===== src/rtl/shift_pkg.sv =====
// Shared types for the serial shifter: operation codes and controller states.
package shift_pkg;

    localparam int unsigned OP_W    = 3;
    localparam int unsigned STATE_W = 2;

    typedef enum logic [OP_W-1:0] {
        SLL = 3'd0,
        SRL = 3'd1,
        SRA = 3'd2,
        ROL = 3'd3,
        ROR = 3'd4
    } shift_op_e;

    typedef enum logic [STATE_W-1:0] {
        IDLE  = 2'd0,
        SHIFT = 2'd1,
        DONE  = 2'd2
    } shift_state_e;

endpackage : shift_pkg


===== src/rtl/shift_stage.sv =====
// One combinational step of the serial shifter: shifts val by 0..STEP bits.
// Ports:
//   val    - current partial result
//   amount - bits to shift this step (0..STEP)
//   op     - shift operation
//   sign   - fill bit for SRA (the original operand MSB)
//   out    - shifted value
// Each candidate uses a constant shift distance, so the logic is a
// (STEP+1)-way mux of wiring, not a full barrel shifter.
module shift_stage
    import shift_pkg::*;
#(
    parameter int unsigned WIDTH = 32,
    parameter int unsigned STEP  = 4
) (
    input  logic [WIDTH-1:0]           val,
    input  logic [$clog2(STEP+1)-1:0]  amount,
    input  shift_op_e                  op,
    input  logic                       sign,
    output logic [WIDTH-1:0]           out
);

    localparam int unsigned AMT_W = $clog2(STEP + 1);

    // Select the constant-distance candidate matching amount.
    always_comb begin
        out = val;
        for (int unsigned k = 0; k <= STEP; k++) begin
            if (amount == AMT_W'(k)) begin
                case (op)
                    SLL:     out = val << k;
                    SRL:     out = val >> k;
                    // Fill from the latched sign, not val's MSB, which has
                    // already been overwritten by earlier steps.
                    SRA:     out = WIDTH'({{WIDTH{sign}}, val} >> k);
                    ROL:     out = WIDTH'(({val, val} << k) >> WIDTH);
                    ROR:     out = WIDTH'({val, val} >> k);
                    default: out = val;
                endcase
            end
        end
    end

endmodule : shift_stage


===== src/rtl/serial_shifter.sv =====
// Multi-cycle shifter: applies up to STEP bits of shift per cycle until the
// requested amount is consumed, then presents the result with valid/ready.
// Ports:
//   clk, rst             - clock, synchronous active-high reset
//   in_valid/in_ready    - request handshake (ready only in IDLE)
//   in_val/in_sham/in_op - operand, shift amount, operation
//   kill                 - abort any in-flight operation
//   out_valid/out_ready  - result handshake (valid only in DONE)
//   out_data             - result (data register)
module serial_shifter
    import shift_pkg::*;
#(
    parameter int unsigned WIDTH = 32,
    parameter int unsigned STEP  = 4
) (
    input  logic                       clk,
    input  logic                       rst,
    input  logic                       in_valid,
    output logic                       in_ready,
    input  logic [WIDTH-1:0]           in_val,
    input  logic [$clog2(WIDTH)-1:0]   in_sham,
    input  shift_op_e                  in_op,
    input  logic                       kill,
    output logic                       out_valid,
    input  logic                       out_ready,
    output logic [WIDTH-1:0]           out_data
);

    localparam int unsigned SHAM_W = $clog2(WIDTH);
    localparam int unsigned AMT_W  = $clog2(STEP + 1);

    shift_state_e       state_q,     state_d;
    logic [SHAM_W-1:0]  rem_q,       rem_d;
    logic [WIDTH-1:0]   data_q,      data_d;
    shift_op_e          op_q,        op_d;
    logic               sign_q,      sign_d;
    logic               in_ready_q,  in_ready_d;
    logic               out_valid_q, out_valid_d;

    logic [AMT_W-1:0]   step_c;
    logic [WIDTH-1:0]   stage_out_c;

    // Bits to shift this cycle: min(remaining, STEP).
    always_comb begin
        if (32'(rem_q) > STEP) begin
            step_c = AMT_W'(STEP);
        end else begin
            step_c = AMT_W'(rem_q);
        end
    end

    shift_stage #(
        .WIDTH (WIDTH),
        .STEP  (STEP)
    ) u_stage (
        .val    (data_q),
        .amount (step_c),
        .op     (op_q),
        .sign   (sign_q),
        .out    (stage_out_c)
    );

    // Next-state and datapath control.
    always_comb begin
        state_d = state_q;
        rem_d   = rem_q;
        data_d  = data_q;
        op_d    = op_q;
        sign_d  = sign_q;

        case (state_q)
            IDLE: begin
                // kill also blocks acceptance in IDLE.
                if (in_valid && !kill) begin
                    data_d  = in_val;
                    rem_d   = in_sham;
                    op_d    = in_op;
                    sign_d  = in_val[WIDTH-1];
                    state_d = (in_sham != '0) ? SHIFT : DONE;
                end
            end
            SHIFT: begin
                if (kill) begin
                    state_d = IDLE;
                end else begin
                    data_d  = stage_out_c;
                    rem_d   = rem_q - SHAM_W'(step_c);
                    state_d = (32'(rem_q) <= STEP) ? DONE : SHIFT;
                end
            end
            DONE: begin
                if (kill || out_ready) begin
                    state_d = IDLE;
                end
            end
            default: state_d = IDLE;
        endcase

        in_ready_d  = (state_d == IDLE);
        out_valid_d = (state_d == DONE);
    end

    // State and datapath registers.
    always_ff @(posedge clk) begin
        if (rst) begin
            state_q     <= IDLE;
            rem_q       <= '0;
            data_q      <= '0;
            op_q        <= SLL;
            sign_q      <= 1'b0;
            in_ready_q  <= 1'b1;
            out_valid_q <= 1'b0;
        end else begin
            state_q     <= state_d;
            rem_q       <= rem_d;
            data_q      <= data_d;
            op_q        <= op_d;
            sign_q      <= sign_d;
            in_ready_q  <= in_ready_d;
            out_valid_q <= out_valid_d;
        end
    end

    assign in_ready  = in_ready_q;
    assign out_valid = out_valid_q;
    assign out_data  = data_q;

endmodule : serial_shifter


===== config.mk =====
export PLATFORM = asap7
export DESIGN_NAME = serial_shifter
export DESIGN_NICKNAME = d
export VERILOG_FILES = /design/src/rtl/shift_pkg.sv /design/src/rtl/shift_stage.sv /design/src/rtl/serial_shifter.sv
export SDC_FILE = /design/constraint.sdc
export NUM_CORES = 1
export LEC_CHECK = 0
export ABC_AREA = 1
export BUFFER_PORTS_ARGS = -buffer_cell BUFx4_ASAP7_75t_R
export CAP_MARGIN = 0
export CORE_MARGIN = 2
export CORE_UTILIZATION = 64
export CORNER = WC
export CTS_BUF_LIST = BUFx8_ASAP7_75t_R
export DETAILED_ROUTE_END_ITERATION = 7
export GPL_TIMING_DRIVEN = 1
export PLACE_DENSITY_LB_ADDON = 0.25
export SLEW_MARGIN = 5
export SYNTH_ARGS = -nofsm -noshare
export SYNTH_HDL_FRONTEND = slang
export SYNTH_SLANG_ARGS = --single-unit

===== constraint.sdc =====
# times in ps, capacitances in fF
create_clock -name clk -period 743 [get_ports clk]
set_input_delay 74.3 -clock clk [delete_from_list [all_inputs] [get_ports clk]]
set_output_delay 74.3 -clock clk [all_outputs]
set_load 3 [all_outputs]

===== asap7_excerpts/config.mk =====
# From asap7/config.mk (excerpt)
# The design's config.mk overrides what is set with ?=.
export DONT_USE_CELLS          = *x1p*_ASAP7* *xp*_ASAP7*
export DONT_USE_CELLS          += SDF* ICG*
export IO_PLACER_H             ?= M4
export IO_PLACER_V             ?= M5
export MIN_ROUTING_LAYER       ?= M2
export MIN_CLK_ROUTING_LAYER   ?= M4
export MAX_ROUTING_LAYER       ?= M7

===== asap7_excerpts/tech.lef =====
# From asap7/lef/asap7_tech_1x_201209.lef (excerpt)
LAYER M1
  TYPE ROUTING ;
  DIRECTION VERTICAL ;
  PITCH 0.036 ;
  WIDTH 0.018 ;
END M1
LAYER M2
  TYPE ROUTING ;
  DIRECTION HORIZONTAL ;
  WIDTH 0.018 ;
  PITCH 0.045 0.036 ;
END M2
LAYER M3
  TYPE ROUTING ;
  DIRECTION VERTICAL ;
  PITCH 0.036 ;
  WIDTH 0.018 ;
END M3
LAYER M4
  TYPE ROUTING ;
  DIRECTION HORIZONTAL ;
  PITCH 0.048 ;
  WIDTH 0.024 ;
END M4
LAYER M5
  TYPE ROUTING ;
  DIRECTION VERTICAL ;
  PITCH 0.048 ;
  WIDTH 0.024 ;
END M5
LAYER M6
  TYPE ROUTING ;
  DIRECTION HORIZONTAL ;
  PITCH 0.064 ;
  WIDTH 0.032 ;
END M6
LAYER M7
  TYPE ROUTING ;
  DIRECTION VERTICAL ;
  PITCH 0.064 ;
  WIDTH 0.032 ;
  TYPE ROUTING ;
  DIRECTION VERTICAL ;
END M7
# From asap7/lef/asap7sc7p5t_28_R_1x_220121a.lef (excerpt)
SITE asap7sc7p5t
  CLASS CORE ;
  SIZE 0.054 BY 0.270 ;
END asap7sc7p5t

===== asap7_excerpts/setRC.tcl =====
# From asap7/setRC.tcl (excerpt)
# kohm/um and fF/um, for estimates until the routed wires are extracted.
set_layer_rc -layer M2 -resistance 4.62311E-02 -capacitance 1.84542E-01
set_layer_rc -layer M3 -resistance 3.63251E-02 -capacitance 1.53955E-01
set_layer_rc -layer M4 -resistance 2.03083E-02 -capacitance 1.89434E-01
set_layer_rc -layer M5 -resistance 1.93005E-02 -capacitance 1.71593E-01
set_layer_rc -layer M6 -resistance 1.18619E-02 -capacitance 1.76146E-01
set_layer_rc -layer M7 -resistance 1.25311E-02 -capacitance 1.47030E-01
set_wire_rc -signal -resistance 3.23151E-02 -capacitance 1.73323E-01
set_wire_rc -clock -resistance 5.13971E-02 -capacitance 1.44549E-01

===== asap7_excerpts/cells.lib =====
/* Parts of the Liberty data used for synthesis and timing (excerpt, values as in the source).
   Cells: for some kinds of gate, the type with the most instances after synthesis (run 1). Some
   cells of the worst setup path after synthesis (run 1) are included. Some of that path's arcs have
   their delay table, in full. Of an arc's conditions, only those that set its delay on the path are
   kept. All files have the units and conditions of the first. Other cells, attributes and tables
   are omitted. */
/* asap7/lib/NLDM/asap7sc7p5t_AO_RVT_SS_nldm_211120.lib.gz */
library (asap7sc7p5t_AO_RVT_SS_nldm_211120) {
  delay_model : table_lookup;
  capacitive_load_unit (1,ff);
  leakage_power_unit : "1pW";
  time_unit : "1ps";
  voltage_unit : "1V";
  nom_temperature : 100;
  nom_voltage : 0.63;
  operating_conditions (PVT_0P63V_100C) {
    process : 1;
    temperature : 100;
    voltage : 0.63;
  }
  lu_table_template (delay_template_7x7_x1) {
    variable_1 : input_net_transition;
    variable_2 : total_output_net_capacitance;
  }
  cell (AO21x1_ASAP7_75t_R) {
    area : 0.08748;
    leakage_power () {
      value : 1595.57;
    }
    pin (Y) {
      direction : output;
      function : "(A1 * A2) + (B)";
    }
    pin (A1) {
      direction : input;
      capacitance : 0.514506;
    }
    pin (A2) {
      direction : input;
      capacitance : 0.528252;
    }
    pin (B) {
      direction : input;
      capacitance : 0.529141;
    }
  }
  cell (AOI21x1_ASAP7_75t_R) {
    area : 0.11664;
    pin (Y) {
      direction : output;
      function : "(!A1 * !B) + (!A2 * !B)";
      timing () {
        related_pin : "B";
        timing_sense : negative_unate;
        timing_type : combinational;
        when : "(A1 * !A2)";
        cell_rise (delay_template_7x7_x1) {
          index_1 ("5, 10, 20, 40, 80, 160, 320");
          index_2 ("0.36, 0.72, 1.44, 2.88, 5.76, 11.52, 23.04");
          values ( \
            "12.7283, 15.146, 19.8562, 29.1023, 47.4111, 83.8864, 156.739", \
            "14.0341, 16.4854, 21.2389, 30.6509, 48.9096, 85.3163, 158.189", \
            "17.0664, 19.4792, 24.1901, 33.5064, 51.896, 88.2735, 161.183", \
            "21.4104, 24.5949, 30.3571, 39.7861, 58.305, 94.8436, 167.674", \
            "26.7855, 31.1011, 38.696, 51.1951, 71.2068, 107.711, 180.429", \
            "33.5176, 39.1619, 48.9716, 65.8487, 92.5095, 132.828, 206.324", \
            "41.4762, 48.7961, 61.6573, 83.9761, 119.51, 174.22, 258.916" \
          );
        }
      }
    }
    pin (A1) {
      direction : input;
      capacitance : 1.02945;
    }
    pin (A2) {
      direction : input;
      capacitance : 0.885352;
    }
    pin (B) {
      direction : input;
      capacitance : 1.06635;
    }
  }
}
/* asap7/lib/NLDM/asap7sc7p5t_INVBUF_RVT_SS_nldm_220122.lib.gz */
library (asap7sc7p5t_INVBUF_RVT_SS_nldm_211120) {
  cell (INVx1_ASAP7_75t_R) {
    area : 0.04374;
    leakage_power () {
      value : 707.158;
    }
    pin (Y) {
      direction : output;
      function : "!A";
    }
    pin (A) {
      direction : input;
      capacitance : 0.578766;
    }
  }
}
/* asap7/lib/NLDM/asap7sc7p5t_SEQ_RVT_SS_nldm_220123.lib */
library (asap7sc7p5t_SEQ_RVT_SS_nldm_220123) {
  cell (DFFHQNx1_ASAP7_75t_R) {
    area : 0.2916;
    leakage_power () {
      value : 3148.24;
    }
    pin (QN) {
      direction : output;
      function : "IQN";
    }
    pin (CLK) {
      direction : input;
      capacitance : 0.446638;
    }
    pin (D) {
      direction : input;
      capacitance : 0.524726;
    }
    ff (IQN,IQNN) {
      clocked_on : "CLK";
      next_state : "!D";
    }
  }
}
/* asap7/lib/NLDM/asap7sc7p5t_SIMPLE_RVT_SS_nldm_211120.lib.gz */
library (asap7sc7p5t_SIMPLE_RVT_SS_nldm_211120) {
  lu_table_template (delay_template_7x7_x1) {
    variable_1 : input_net_transition;
    variable_2 : total_output_net_capacitance;
  }
  cell (NAND2x1_ASAP7_75t_R) {
    area : 0.08748;
    leakage_power () {
      value : 1019.9;
    }
    pin (Y) {
      direction : output;
      function : "(!A) + (!B)";
      timing () {
        related_pin : "B";
        timing_sense : negative_unate;
        timing_type : combinational;
        cell_fall (delay_template_7x7_x1) {
          index_1 ("5, 10, 20, 40, 80, 160, 320");
          index_2 ("0.72, 1.44, 2.88, 5.76, 11.52, 23.04, 46.08");
          values ( \
            "9.04854, 12.295, 18.7377, 31.3295, 56.5121, 106.926, 207.685", \
            "10.6959, 13.9157, 20.2713, 32.9274, 58.1465, 108.504, 209.284", \
            "13.6523, 17.3212, 23.6727, 36.3268, 61.5266, 111.892, 212.49", \
            "17.6222, 22.6604, 30.5918, 43.5317, 68.4885, 118.522, 219.377", \
            "22.5577, 29.4689, 40.4363, 56.6554, 82.4762, 132.469, 232.882", \
            "28.3729, 38.0318, 53.0942, 75.6394, 108.877, 159.779, 261.03", \
            "34.65, 47.8183, 68.7592, 99.8869, 144.873, 213.552, 318.866" \
          );
        }
      }
    }
    pin (A) {
      direction : input;
      capacitance : 0.924899;
    }
    pin (B) {
      direction : input;
      capacitance : 0.924444;
    }
  }
}

# == Cells and area after synthesis (run 1), for the excerpt's cell types ==
# synth_cells_by_type
cell_type,count,total_area_um2
AO21x1,122,10.673
NAND2x1,118,10.323
AOI21x1,84,9.798
INVx1,48,2.100
DFFHQNx1,44,12.830
other types (22),215,21.374
total,631,67.097

# == Worst setup path after synthesis (run 1), arc by arc ==
# Ideal clock, no wire load.
# synth_path_start
path_type,flip-flop to flip-flop
launch_clock_arrival_ps,0.0
# synth_path_arcs
cell_type,arc,edges,in_slew_ps,load_fF,cell_delay_ps,t_out_ps
DFFHQNx1,CLK->QN,rise->fall,0.0,3.44,92.2,92.2
NAND2x1,A->Y,fall->rise,60.2,1.98,42.4,134.6
NOR2x1,B->Y,rise->fall,49.0,4.51,45.1,179.7
AOI21x1,B->Y,fall->rise,63.6,4.31,56.2,235.9
BUFx6f,A->Y,rise->rise,79.3,9.24,49.9,285.8
NAND2x1,B->Y,rise->fall,29.9,2.44,24.9,310.7
AO21x1,A2->Y,fall->fall,30.7,1.13,38.3,349.0
NAND3x1,B->Y,fall->rise,19.4,0.87,23.7,372.7
OAI21x1,A2->Y,rise->fall,34.2,0.88,18.6,391.3
AOI21x1,A2->Y,fall->rise,20.0,0.52,17.5,408.8
# synth_path_end
t_arrival_ps,408.8
required_time_ps,713.0
path_slack_ps,304.2

==> run_results.csv, run 1 <==
group,metric,value,unit
run_status,status,"finished, final reports clean",
sta,rsz0062_at_grt,"no",
worst_setup_path,r2r-end,"out_data[23]$_SDFFE_PP0P_",
synthesis,yosysWarningCount,1,
sta,setup_viol,0,
drt,ant_nets,0,
sta,max_freq,1.61,GHz
sta,hold_violations,0,
clock_network,post_cts.repair.setup_buffers,0,
worst_setup_path,cp-end-kind,"flop",
synthesis,synth.most_common_cell,"AO21x1",
sta,fin_crit_sh,83.4,%
synthesis,ys_seq_elements,44,
layout,num-nets-final,731,
synthesis,synth_fp_nets,676,
global_routing,grt_pass1_vias,5346,
floorplan,die_x,14.2,um
power,vdd_drop_max,1.09,mV
drt,routed_wl,1.58,mm
sta,worst_pin_slew,255,ps
place,hpwlAfterDp,1.21,mm
drt,drt_iter0_markers,124,
drt,highest_layer,"M7",
layout,multi_input_area,47.7,um2
sta,clock_skew,3.95,ps
sta,maxSlewHeadroom,20.4,%
synthesis,synthesis.area,67.1,um2
worst_setup_path,r2r_cells,8,
worst_setup_path,max_stage_delay,126,ps
global_routing,grt_max_degree,44,
clock_network,ctsResizeCount,0,
power,p_total,0.204,mW
floorplan,placementRows,37,
synthesis,seq_area_frac_synth,19.1,%
sta,tns,0,ps
sta,postLayoutSetupSlackWorst,124,ps
floorplan,pin_count,79,
synthesis,async_reset_ff_share,0,%
drt,drt_pre_antenna_iters,4,
worst_setup_path,cp_slowest_cell,"INVx2",
clock_network,worstSkewPairLatency,71,ps
worst_setup_path,crit_required,793,ps
sta,finalCriticalPeriod,619,ps
synthesis,synthCells,631,
drt,wl_m3,800,um
clock_network,cts_buffer_depth,2,
hold_path,hold_start,"in_val[13]",
drt,via_per_inst,7.58,
layout,final_layout_size_suffix_gt1_share,19.7,%
drt,wl_per_cell,2.07,um
drt,dr_wl_m4,205,um
clock_network,hold_buffers,0,
synthesis,ys_top_cells_by_area,"DFFHQNx1 19%, AO21x1 16%, NAND2x1 15%, AOI21x1 15%, OAI21x1 7.5%",
global_routing,grt_pass1_wl,2.56,mm
worst_setup_path,crit_path_start_kind,"flop",
clock_network,clock_sinks,44,
worst_setup_path,r2r-start,"rem_q[3]$_SDFFE_PP0P_",
global_routing,global_route.overflow_total,0,
layout,area_growth,12.3,%
clock_network,cts_tree,"built",
worst_setup_path,arrival,670,ps
synthesis,synthTopCellsByCount,"122 x AO21x1, 118 x NAND2x1, 84 x AOI21x1, 48 x INVx1, 44 x DFFHQNx1",
drt,drcViolationCount,0,
worst_setup_path,crit_fanout,34,
drt,m2_length,508,um
synthesis,avgSynthCellArea,0.106,um2
synthesis,synthDistinctLibCells,27,
power,leakage,948,nW
worst_setup_path,crit_type,"reg2reg",
synthesis,synth_top_area_share,19.1,%
place,gp_congestion,0.611,
global_routing,grt_usage,9.46,%
floorplan,die_h,14.2,um
floorplan,core_area,101,um2
clock_network,h-tree-depth,2,
place,place_ws,131,ps
synthesis,synth_top_area_cell,"DFFHQNx1",
drt,vias,5766,
sta,drv_slew,0,
floorplan,dieArea,203,um2
place,portBuffers,78,
power,power_density,2710,mW/mm2
layout,nFillCells,570,
synthesis,synthFlopType,"DFFHQNx1",
clock_network,clockRootBuffer,"BUFx8",
clock_network,cts_buffers,5,
hold_path,hold_class,"in2reg",
worst_setup_path,path_cells,"NAND2x1, NOR2x2, BUFx2, INVx2, AND3x1, NOR2x1, OAI21x1, AOI21x1",
floorplan,start_util,66.2,%
hold_path,holdPathEnd,"out_data[13]$_SDFFE_PP0P_",
layout,regArea,12.8,um2
job,maxCapViolCount,0,
worst_setup_path,ff2ff_setup_slack,124,ps
hold_path,holdPathStages,3,
clock_network,path_clk_slew,27,ps
layout,diodes,0,
-- kinds of logic (layout without fill, tap and decap cells) --
| family | count (synthesis) | in the layout | synth area share (%) |
|---|---|---|---|
| compound gates | 265 | 265 | 40.9 |
| flops | 44 | 44 | 19.1 |
| buf+inv | 98 | 154 | 9.78 |
| simple gates | 224 | 224 | 30.2 |
-- worst max path at each step --
stage / from / end / slack [ps] / cells after the start
floorplan: op_q[0]$_SDFFE_PP0P_ / out_data[21]$_SDFFE_PP0P_ / 304 / 9
global placement: rem_q[3]$_SDFFE_PP0P_ / out_data[24]$_SDFFE_PP0P_ / 146 / 8
detailed placement: rem_q[3]$_SDFFE_PP0P_ / out_data[18]$_SDFFE_PP0P_ / 131 / 8
CTS: rem_q[3]$_SDFFE_PP0P_ / out_data[0]$_SDFFE_PP0P_ / 133 / 8
global route: rem_q[3]$_SDFFE_PP0P_ / out_data[25]$_SDFFE_PP0P_ / 100 / 8
finish: rem_q[3]$_SDFFE_PP0P_ / out_data[23]$_SDFFE_PP0P_ / 124 / 8
-- area by class of cell --
cell class	instances	area share, %
Clock inverter	3	0.232
Timing Repair Buffer	88	11.7
Sequential cell	44	17.0
Clock buffer	5	1.16
Inverter	58	3.71
Multi-Input combinational cell	489	63.3
Tap cell	74	2.86
-- through the flow --
stage | hold WS (ps) | utilization, % | std cells | instance area (um2)
CTS | 49.5 | 74.3 | 761 | 75.4
floorplan | 84.7 | - | 631 | 67.1
finish | 48.6 | 74.3 | 761 | 75.4
detailed placement | 92.5 | 73.3 | 753 | 74.3
global placement | 86.6 | 73.3 | 753 | 74.3
global route | 46.9 | 74.3 | 761 | 75.4
-- sequential cells by signal (all words and copies together) (netlist names) --
signal,count
op_q,3
sign_q,1
in_ready,1
out_valid,1
out_data,32
rem_q,5
state_q,1
-- routing by layer --
metal | vias up | track usage [%]
M7 | - | 0.145
M1 | 2230 | -
M6 | 2 | 0
M4 | 68 | 3.10
M2 | 2982 | 20.3
M5 | 2 | 2.25
M3 | 482 | 19.9
-- layout by cell type, fill, tap and decap left out, types with 2 or more instances in the layout --
cell type,netlist,routed
NOR2x1,43,43
NOR2x2,3,3
BUFx4,0,78
INVx2,7,9
AO21x1,122,122
AND3x1,35,35
INVx3,2,3
NAND2x2,2,2
AOI21x1,84,84
AND2x2,10,10
BUFx3,5,6
BUFx8,0,5
NAND3x1,4,4
BUFx2,22,3
INVx4,1,2
DFFHQNx1,44,44
AND4x1,2,2
NAND2x1,118,118
AOI221x1,3,3
OR3x1,5,5
OAI21x1,43,43
OA21x2,12,12
INVx1,48,47
-- worst max-delay path: cells and delay by family, from the launching register on --
kind	cells	cell delay, ps
compound gates	2	47
buf+inv	2	247
flops	1	99
simple gates	4	195
-- where the power goes --
part           switching [mW]  internal (mW)
Sequential            0.00368         0.0622
Combinational          0.0597         0.0394
Clock                  0.0193         0.0189
Total                  0.0827          0.120
(Power assumes the default switching activity.)
==> run 2: changes to the inputs <==
Settings changed: CORE_UTILIZATION 64 to 54.
Clock period 743 ps to 511 ps, I/O delays scaled along.
==> run_results.csv, run 2 (synthesized netlist as in run 1, its figures left out) <==
group,metric,value,unit
run_status,status,"finished, final reports clean",
sta,clock_skew,4.08,ps
drt,wl_per_cell,2.16,um
drt,drcViolationCount,0,
drt,m2_length,589,um
floorplan,die_h,15.1,um
floorplan,die_x,15.1,um
sta,fin_crit_sh,94.4,%
layout,final_layout_size_suffix_gt1_share,21.1,%
floorplan,pin_count,79,
worst_setup_path,r2r_cells,9,
place,portBuffers,78,
layout,largest_reg_flops,32,
sta,rsz0062_at_grt,"no",
clock_network,h-tree-depth,2,
power,p_total,0.307,mW
drt,drt_iter0_markers,144,
power,power_density,4000,mW/mm2
sta,maxSlewHeadroom,24.0,%
global_routing,global_route.overflow_total,0,
worst_setup_path,crit_path_start_kind,"flop",
drt,routed_wl,1.68,mm
place,gp_congestion,0.590,
place,hpwlAfterDp,1.27,mm
layout,final_cell_mix,"122 x AO21x1, 117 x NAND2x1, 84 x AOI21x1",
floorplan,core_area,120,um2
floorplan,placementRows,40,
sta,max_freq,2.07,GHz
worst_setup_path,arrival,547,ps
sta,setup_viol,0,
clock_network,clockRootBuffer,"BUFx8",
global_routing,grt_max_degree,66,
worst_setup_path,cp-end-kind,"flop",
drt,via_per_inst,7.56,
clock_network,cts_tree,"built",
power,leakage,974,nW
power,vdd_drop_max,2.62,mV
drt,wl_m3,847,um
floorplan,start_util,56.1,%
global_routing,grt_pass1_vias,5410,
clock_network,clock_sinks,44,
sta,drv_slew,0,
drt,dr_wl_m4,182,um
layout,diodes,0,
sta,finalCriticalPeriod,483,ps
worst_setup_path,crit_type,"reg2reg",
sta,worst_pin_slew,243,ps
clock_network,worstSkewPairLatency,71,ps
clock_network,hold_buffers,0,
drt,drt_pre_antenna_iters,4,
layout,area_growth,14.5,%
layout,num-nets-final,741,
drt,vias,5873,
clock_network,path_clk_slew,27,ps
clock_network,cts_buffers,5,
layout,final_common_cell,"AO21x1",
job,maxCapViolCount,0,
drt,ant_nets,0,
sta,hold_violations,0,
floorplan,dieArea,229,um2
hold_path,holdPathStages,3,
clock_network,cts_buffer_depth,2,
clock_network,post_cts.repair.setup_buffers,0,
hold_path,hold_class,"in2reg",
global_routing,grt_usage,8.80,%
worst_setup_path,crit_required,575,ps
worst_setup_path,crit_fanout,30,
sta,tns,0,ps
global_routing,grt_pass1_wl,2.71,mm
-- run 2: area by class of cell --
| cell class | count | area (um2) |
|---|---|---|
| Clock buffer | 6 | 1.05 |
| Clock inverter | 2 | 0.175 |
| Fill cell | 658 | 42.7 |
| Inverter | 58 | 2.78 |
| Multi-Input combinational cell | 489 | 47.8 |
| Sequential cell | 44 | 12.8 |
| Tap cell | 80 | 2.33 |
| Timing Repair Buffer | 98 | 9.87 |
-- run 2: per-stage QoR --
stage	util (%)	setup WS, ps	hold slack, ps	instance area [um2]	cells
after floorplan	-	72.2	63.8	67.1	631
after global placement	63.2	38.7	86.6	75.5	769
after detailed placement	63.2	32.2	89.2	75.5	769
after global routing	64.2	14.6	23.0	76.8	777
final	64.2	28.4	24.5	76.8	777
after CTS	64.2	27.4	23.7	76.7	777
-- run 2: what timing repair did --
action                     4_1_cts  5_1_grt
setup endpoints to repair        0        2
hold endpoints to repair         0        0
resized for setup                0        1
-- run 2: layer usage --
metal  share of wire [%]  up-vias  global-route usage [%]
M1                     -     2250                       -
M2                    35     3099                    19.7
M3                    51      459                    18.2
M4                    11       61                    2.63
M5                   3.3        2                    1.87
M6                 0.060        2                  0.0529
M7                 0.060        -                  0.0750
-- run 2: path summary, 6_finish.rpt --
check / end / startpoint / slack, ps
setup / recovery: out_data[1]$_SDFFE_PP0P_ / op_q[2]$_SDFFE_PP0P_ / 28
hold reg to reg: rem_q[3]$_SDFFE_PP0P_ / rem_q[3]$_SDFFE_PP0P_ / 89
setup reg to reg: out_data[1]$_SDFFE_PP0P_ / op_q[2]$_SDFFE_PP0P_ / 28
hold / removal: out_data[27]$_SDFFE_PP0P_ / in_val[27] / 24
-- run 2: worst max-delay path, stage by stage (launching register included) --
cell and delay [ps]:
DFFHQNx1 111, INVx1 51, NAND2x2 46, OAI21x1 27
BUFx6f 56, NAND2x1 56, AND3x1 53, NOR2x1 22
OAI21x1 24, AOI21x1 17
-- run 2: power by group --
part	leakage, nW	switching [mW]	internal (mW)
clock network	22.6	0.0297	0.0329
registers	121	0.00502	0.0904
logic	830	0.0886	0.0593
==> run 3: changes to the inputs <==
Settings changed: CORE_UTILIZATION 54 to 56, SYNTH_HIERARCHICAL set to 1, SYNTH_MINIMUM_KEEP_SIZE set to 0.
==> run_results.csv, run 3 <==
group,metric,value,unit
run_status,status,"finished, violations left",
run_status,violations,"setup timing",
worst_setup_path,cp_num_cells,14,
hold_path,hold_start,"in_op[0]",
worst_setup_path,max_stage_delay,82,ps
clock_network,clockRootBuffer,"BUFx8",
synthesis,synth_top_area_cell,"NAND2x1",
sta,postLayoutSetupSlackWorst,-38.3,ps
global_routing,grt_pass1_vias,7324,
floorplan,die_x,17.1,um
synthesis,synthSimpleGateAreaFrac,43.3,%
layout,final_common_cell,"NAND2x1",
synthesis,async_reset_ff_share,0,%
global_routing,global_route.overflow_total,0,
clock_network,clock_sinks,44,
sta,max_freq,1.82,GHz
worst_setup_path,crit_top_cell,"NOR2x2",
drt,routed_wl,2.35,mm
power,vdd_drop_max,1.29,mV
sta,drv_slew,0,
drt,drcViolationCount,0,
synthesis,synthCells,895,
layout,stdcell_count,1137,
place,gp_congestion,0.622,
clock_network,path_clk_slew,29,ps
layout,nFillCells,930,
sta,rsz0062_at_grt,"yes",
power,p_total,0.363,mW
sta,hold_violations,0,
drt,ant_nets,0,
power,leakage,1570,nW
drt,via_per_inst,7.03,
layout,final_cell_mix,"174 x NAND2x1, 101 x AOI21x1, 100 x INVx1",
clock_network,worstSkewPairLatency,73,ps
place,place_inst,1118,
place,portBuffers,78,
clock_network,h-tree-depth,2,
floorplan,start_util,58.2,%
floorplan,die_h,17.1,um
worst_setup_path,crit_type,"reg2reg",
synthesis,synth.most_common_cell,"NAND2x1",
worst_setup_path,cp_slowest_cell,"DFFHQNx1",
synthesis,synth_fp_nets,940,
floorplan,core_area,165,um2
layout,final_layout_size_suffix_gt1_share,33.5,%
drt,vias,7998,
worst_setup_path,crit_family,"simple AND/OR/NAND/NOR gates",
synthesis,ys_top_cells_by_area,"NAND2x1 16%, DFFHQNx1 13%, AOI21x1 12%, OAI21x1 8.0%, NOR2x1 7.4%",
drt,drt_iter0_markers,161,
worst_setup_path,cp_num_buf_inv,3,
clock_network,hold_buffers,0,
synthesis,synthTopCellsByCount,"179 x NAND2x1, 108 x INVx1, 101 x AOI21x1, 81 x NOR2x1, 68 x AO21x1",
hold_path,hold_class,"in2reg",
worst_setup_path,r2r-end,"out_data[8]$_SDFFE_PP0P_",
drt,wl_m3,1.12,mm
synthesis,synth_compound_area_share,32.1,%
worst_setup_path,cp-end-kind,"flop",
layout,final_util,69.4,%
sta,fin_crit_sh,107,%
drt,drt_pre_antenna_iters,4,
synthesis,synthFlopType,"DFFHQNx1",
place,hpwlAfterDp,1.84,mm
synthesis,synth-xor-area-share,0.349,%
worst_setup_path,arrival,602,ps
synthesis,seq_area_frac_synth,13.3,%
worst_setup_path,ff2ff_setup_slack,-38,ps
worst_setup_path,r2r-start,"rem_q[3]$_SDFFE_PP0P_",
sta,finalCriticalPeriod,549,ps
synthesis,avgSynthCellArea,0.107,um2
hold_path,holdPathStages,2,
hold_path,holdPathEnd,"op_q[0]$_SDFFE_PP0P_",
synthesis,synthesis.area,96.1,um2
clock_network,cts_buffers,5,
sta,setup_viol,32,
worst_setup_path,path_cells,"INVx1, OR3x2, NOR2x2, INVx3, NAND3x2, NOR2x2, BUFx3, NAND2x1, OA21x2, NOR2x1, AOI21x1, NAND2x1, AND3x4, NOR2x2",
drt,m2_length,924,um
global_routing,grt_max_degree,38,
layout,final_cell_area,115,um2
drt,wl_per_cell,2.06,um
floorplan,pin_count,79,
power,power_density,3160,mW/mm2
layout,num-nets-final,1087,
sta,hold_slack,24.0,ps
floorplan,placementRows,47,
sta,worst_pin_slew,226,ps
worst_setup_path,r2r_cells,14,
sta,clock_skew,4.20,ps
global_routing,grt_pass1_wl,3.79,mm
place,placed_cell_area,112,um2
synthesis,synth_comb_area_leader,"simple AND/OR/NAND/NOR gates",
synthesis,ys_seq_elements,44,
layout,area_growth,19.3,%
sta,maxSlewHeadroom,29.3,%
layout,diodes,0,
synthesis,synth_top_area_share,16.3,%
clock_network,cts_tree,"built",
job,maxCapViolCount,0,
synthesis,yosysWarningCount,33,
synthesis,yosys.area_share.adder,0,%
place,place_ws,-48.9,ps
sta,tns,-724,ps
worst_setup_path,crit_required,564,ps
global_routing,grt_usage,9.69,%
layout,largest_reg_flops,32,
clock_network,cts_buffer_depth,2,
worst_setup_path,crit_path_start_kind,"flop",
drt,dr_wl_m4,254,um
floorplan,dieArea,292,um2
worst_setup_path,crit_fanout,9,
synthesis,synthDistinctLibCells,34,
[run 3: final cells by class]
type / instances / area (um2) / area share [%]
Clock buffer: 5 / 0.875 / 0.763
Inverter: 118 / 5.73 / 5.00
Clock inverter: 3 / 0.277 / 0.242
Tap cell: 94 / 2.74 / 2.39
Timing Repair Buffer: 191 / 18.5 / 16.1
Sequential cell: 44 / 12.8 / 11.2
Multi-Input combinational cell: 682 / 73.7 / 64.3
[run 3: how the worst max path moves through the flow]
stage	startpoint	slack, ps	to
after floorplan	rem_q[3]$_SDFFE_PP0P_	-59	out_data[16]$_SDFFE_PP0P_
after global routing	rem_q[3]$_SDFFE_PP0P_	-55	out_data[19]$_SDFFE_PP0P_
after CTS	rem_q[2]$_SDFFE_PP0P_	-32	out_data[8]$_SDFFE_PP0P_
after detailed placement	rem_q[4]$_SDFFE_PP0P_	-49	out_data[19]$_SDFFE_PP0P_
final	rem_q[3]$_SDFFE_PP0P_	-38	out_data[8]$_SDFFE_PP0P_
after global placement	rem_q[4]$_SDFFE_PP0P_	-44	out_data[19]$_SDFFE_PP0P_
[run 3: worst reg2reg max path, stage by stage, from the launching register on]
cell and delay, ps:
DFFHQNx1 82, INVx1 20, OR3x2 74, NOR2x2 29, INVx3 22, NAND3x2 32, NOR2x2 36, BUFx3 53
NAND2x1 25, OA21x2 37, NOR2x1 18, AOI21x1 21, NAND2x1 17, AND3x4 47, NOR2x2 16
[run 3: power breakdown]
group,internal [mW],switching (mW)
Combinational,0.0870,0.121
Clock,0.0288,0.0334
Sequential,0.0880,0.00323
[run 3: logic make-up (layout without fill, tap and decap cells)]
logic type,after synthesis,after routing
buffers and inverters,169,317
AOI/OAI and AO/OA,280,280
and+or+nand+nor,400,400
xor gates and xnor gates,2,2
DFF,44,44
[run 3: layer usage]
layer	GRT usage [%]	up-vias	part of all wire (%)
M1	-	3190	-
M2	23.0	4219	39
M3	19.3	542	48
M4	2.75	47	11
M5	1.62	0	1.9
M6	0	0	0
M7	0	-	0
[run 3: repair_timing]
action	in CTS	in global routing
setup endpoints to repair	32	32
setup buffers	4	5
pin swaps	19	10
gates resized for setup	21	3
cloned	2	0
hold endpoints to repair	0	0
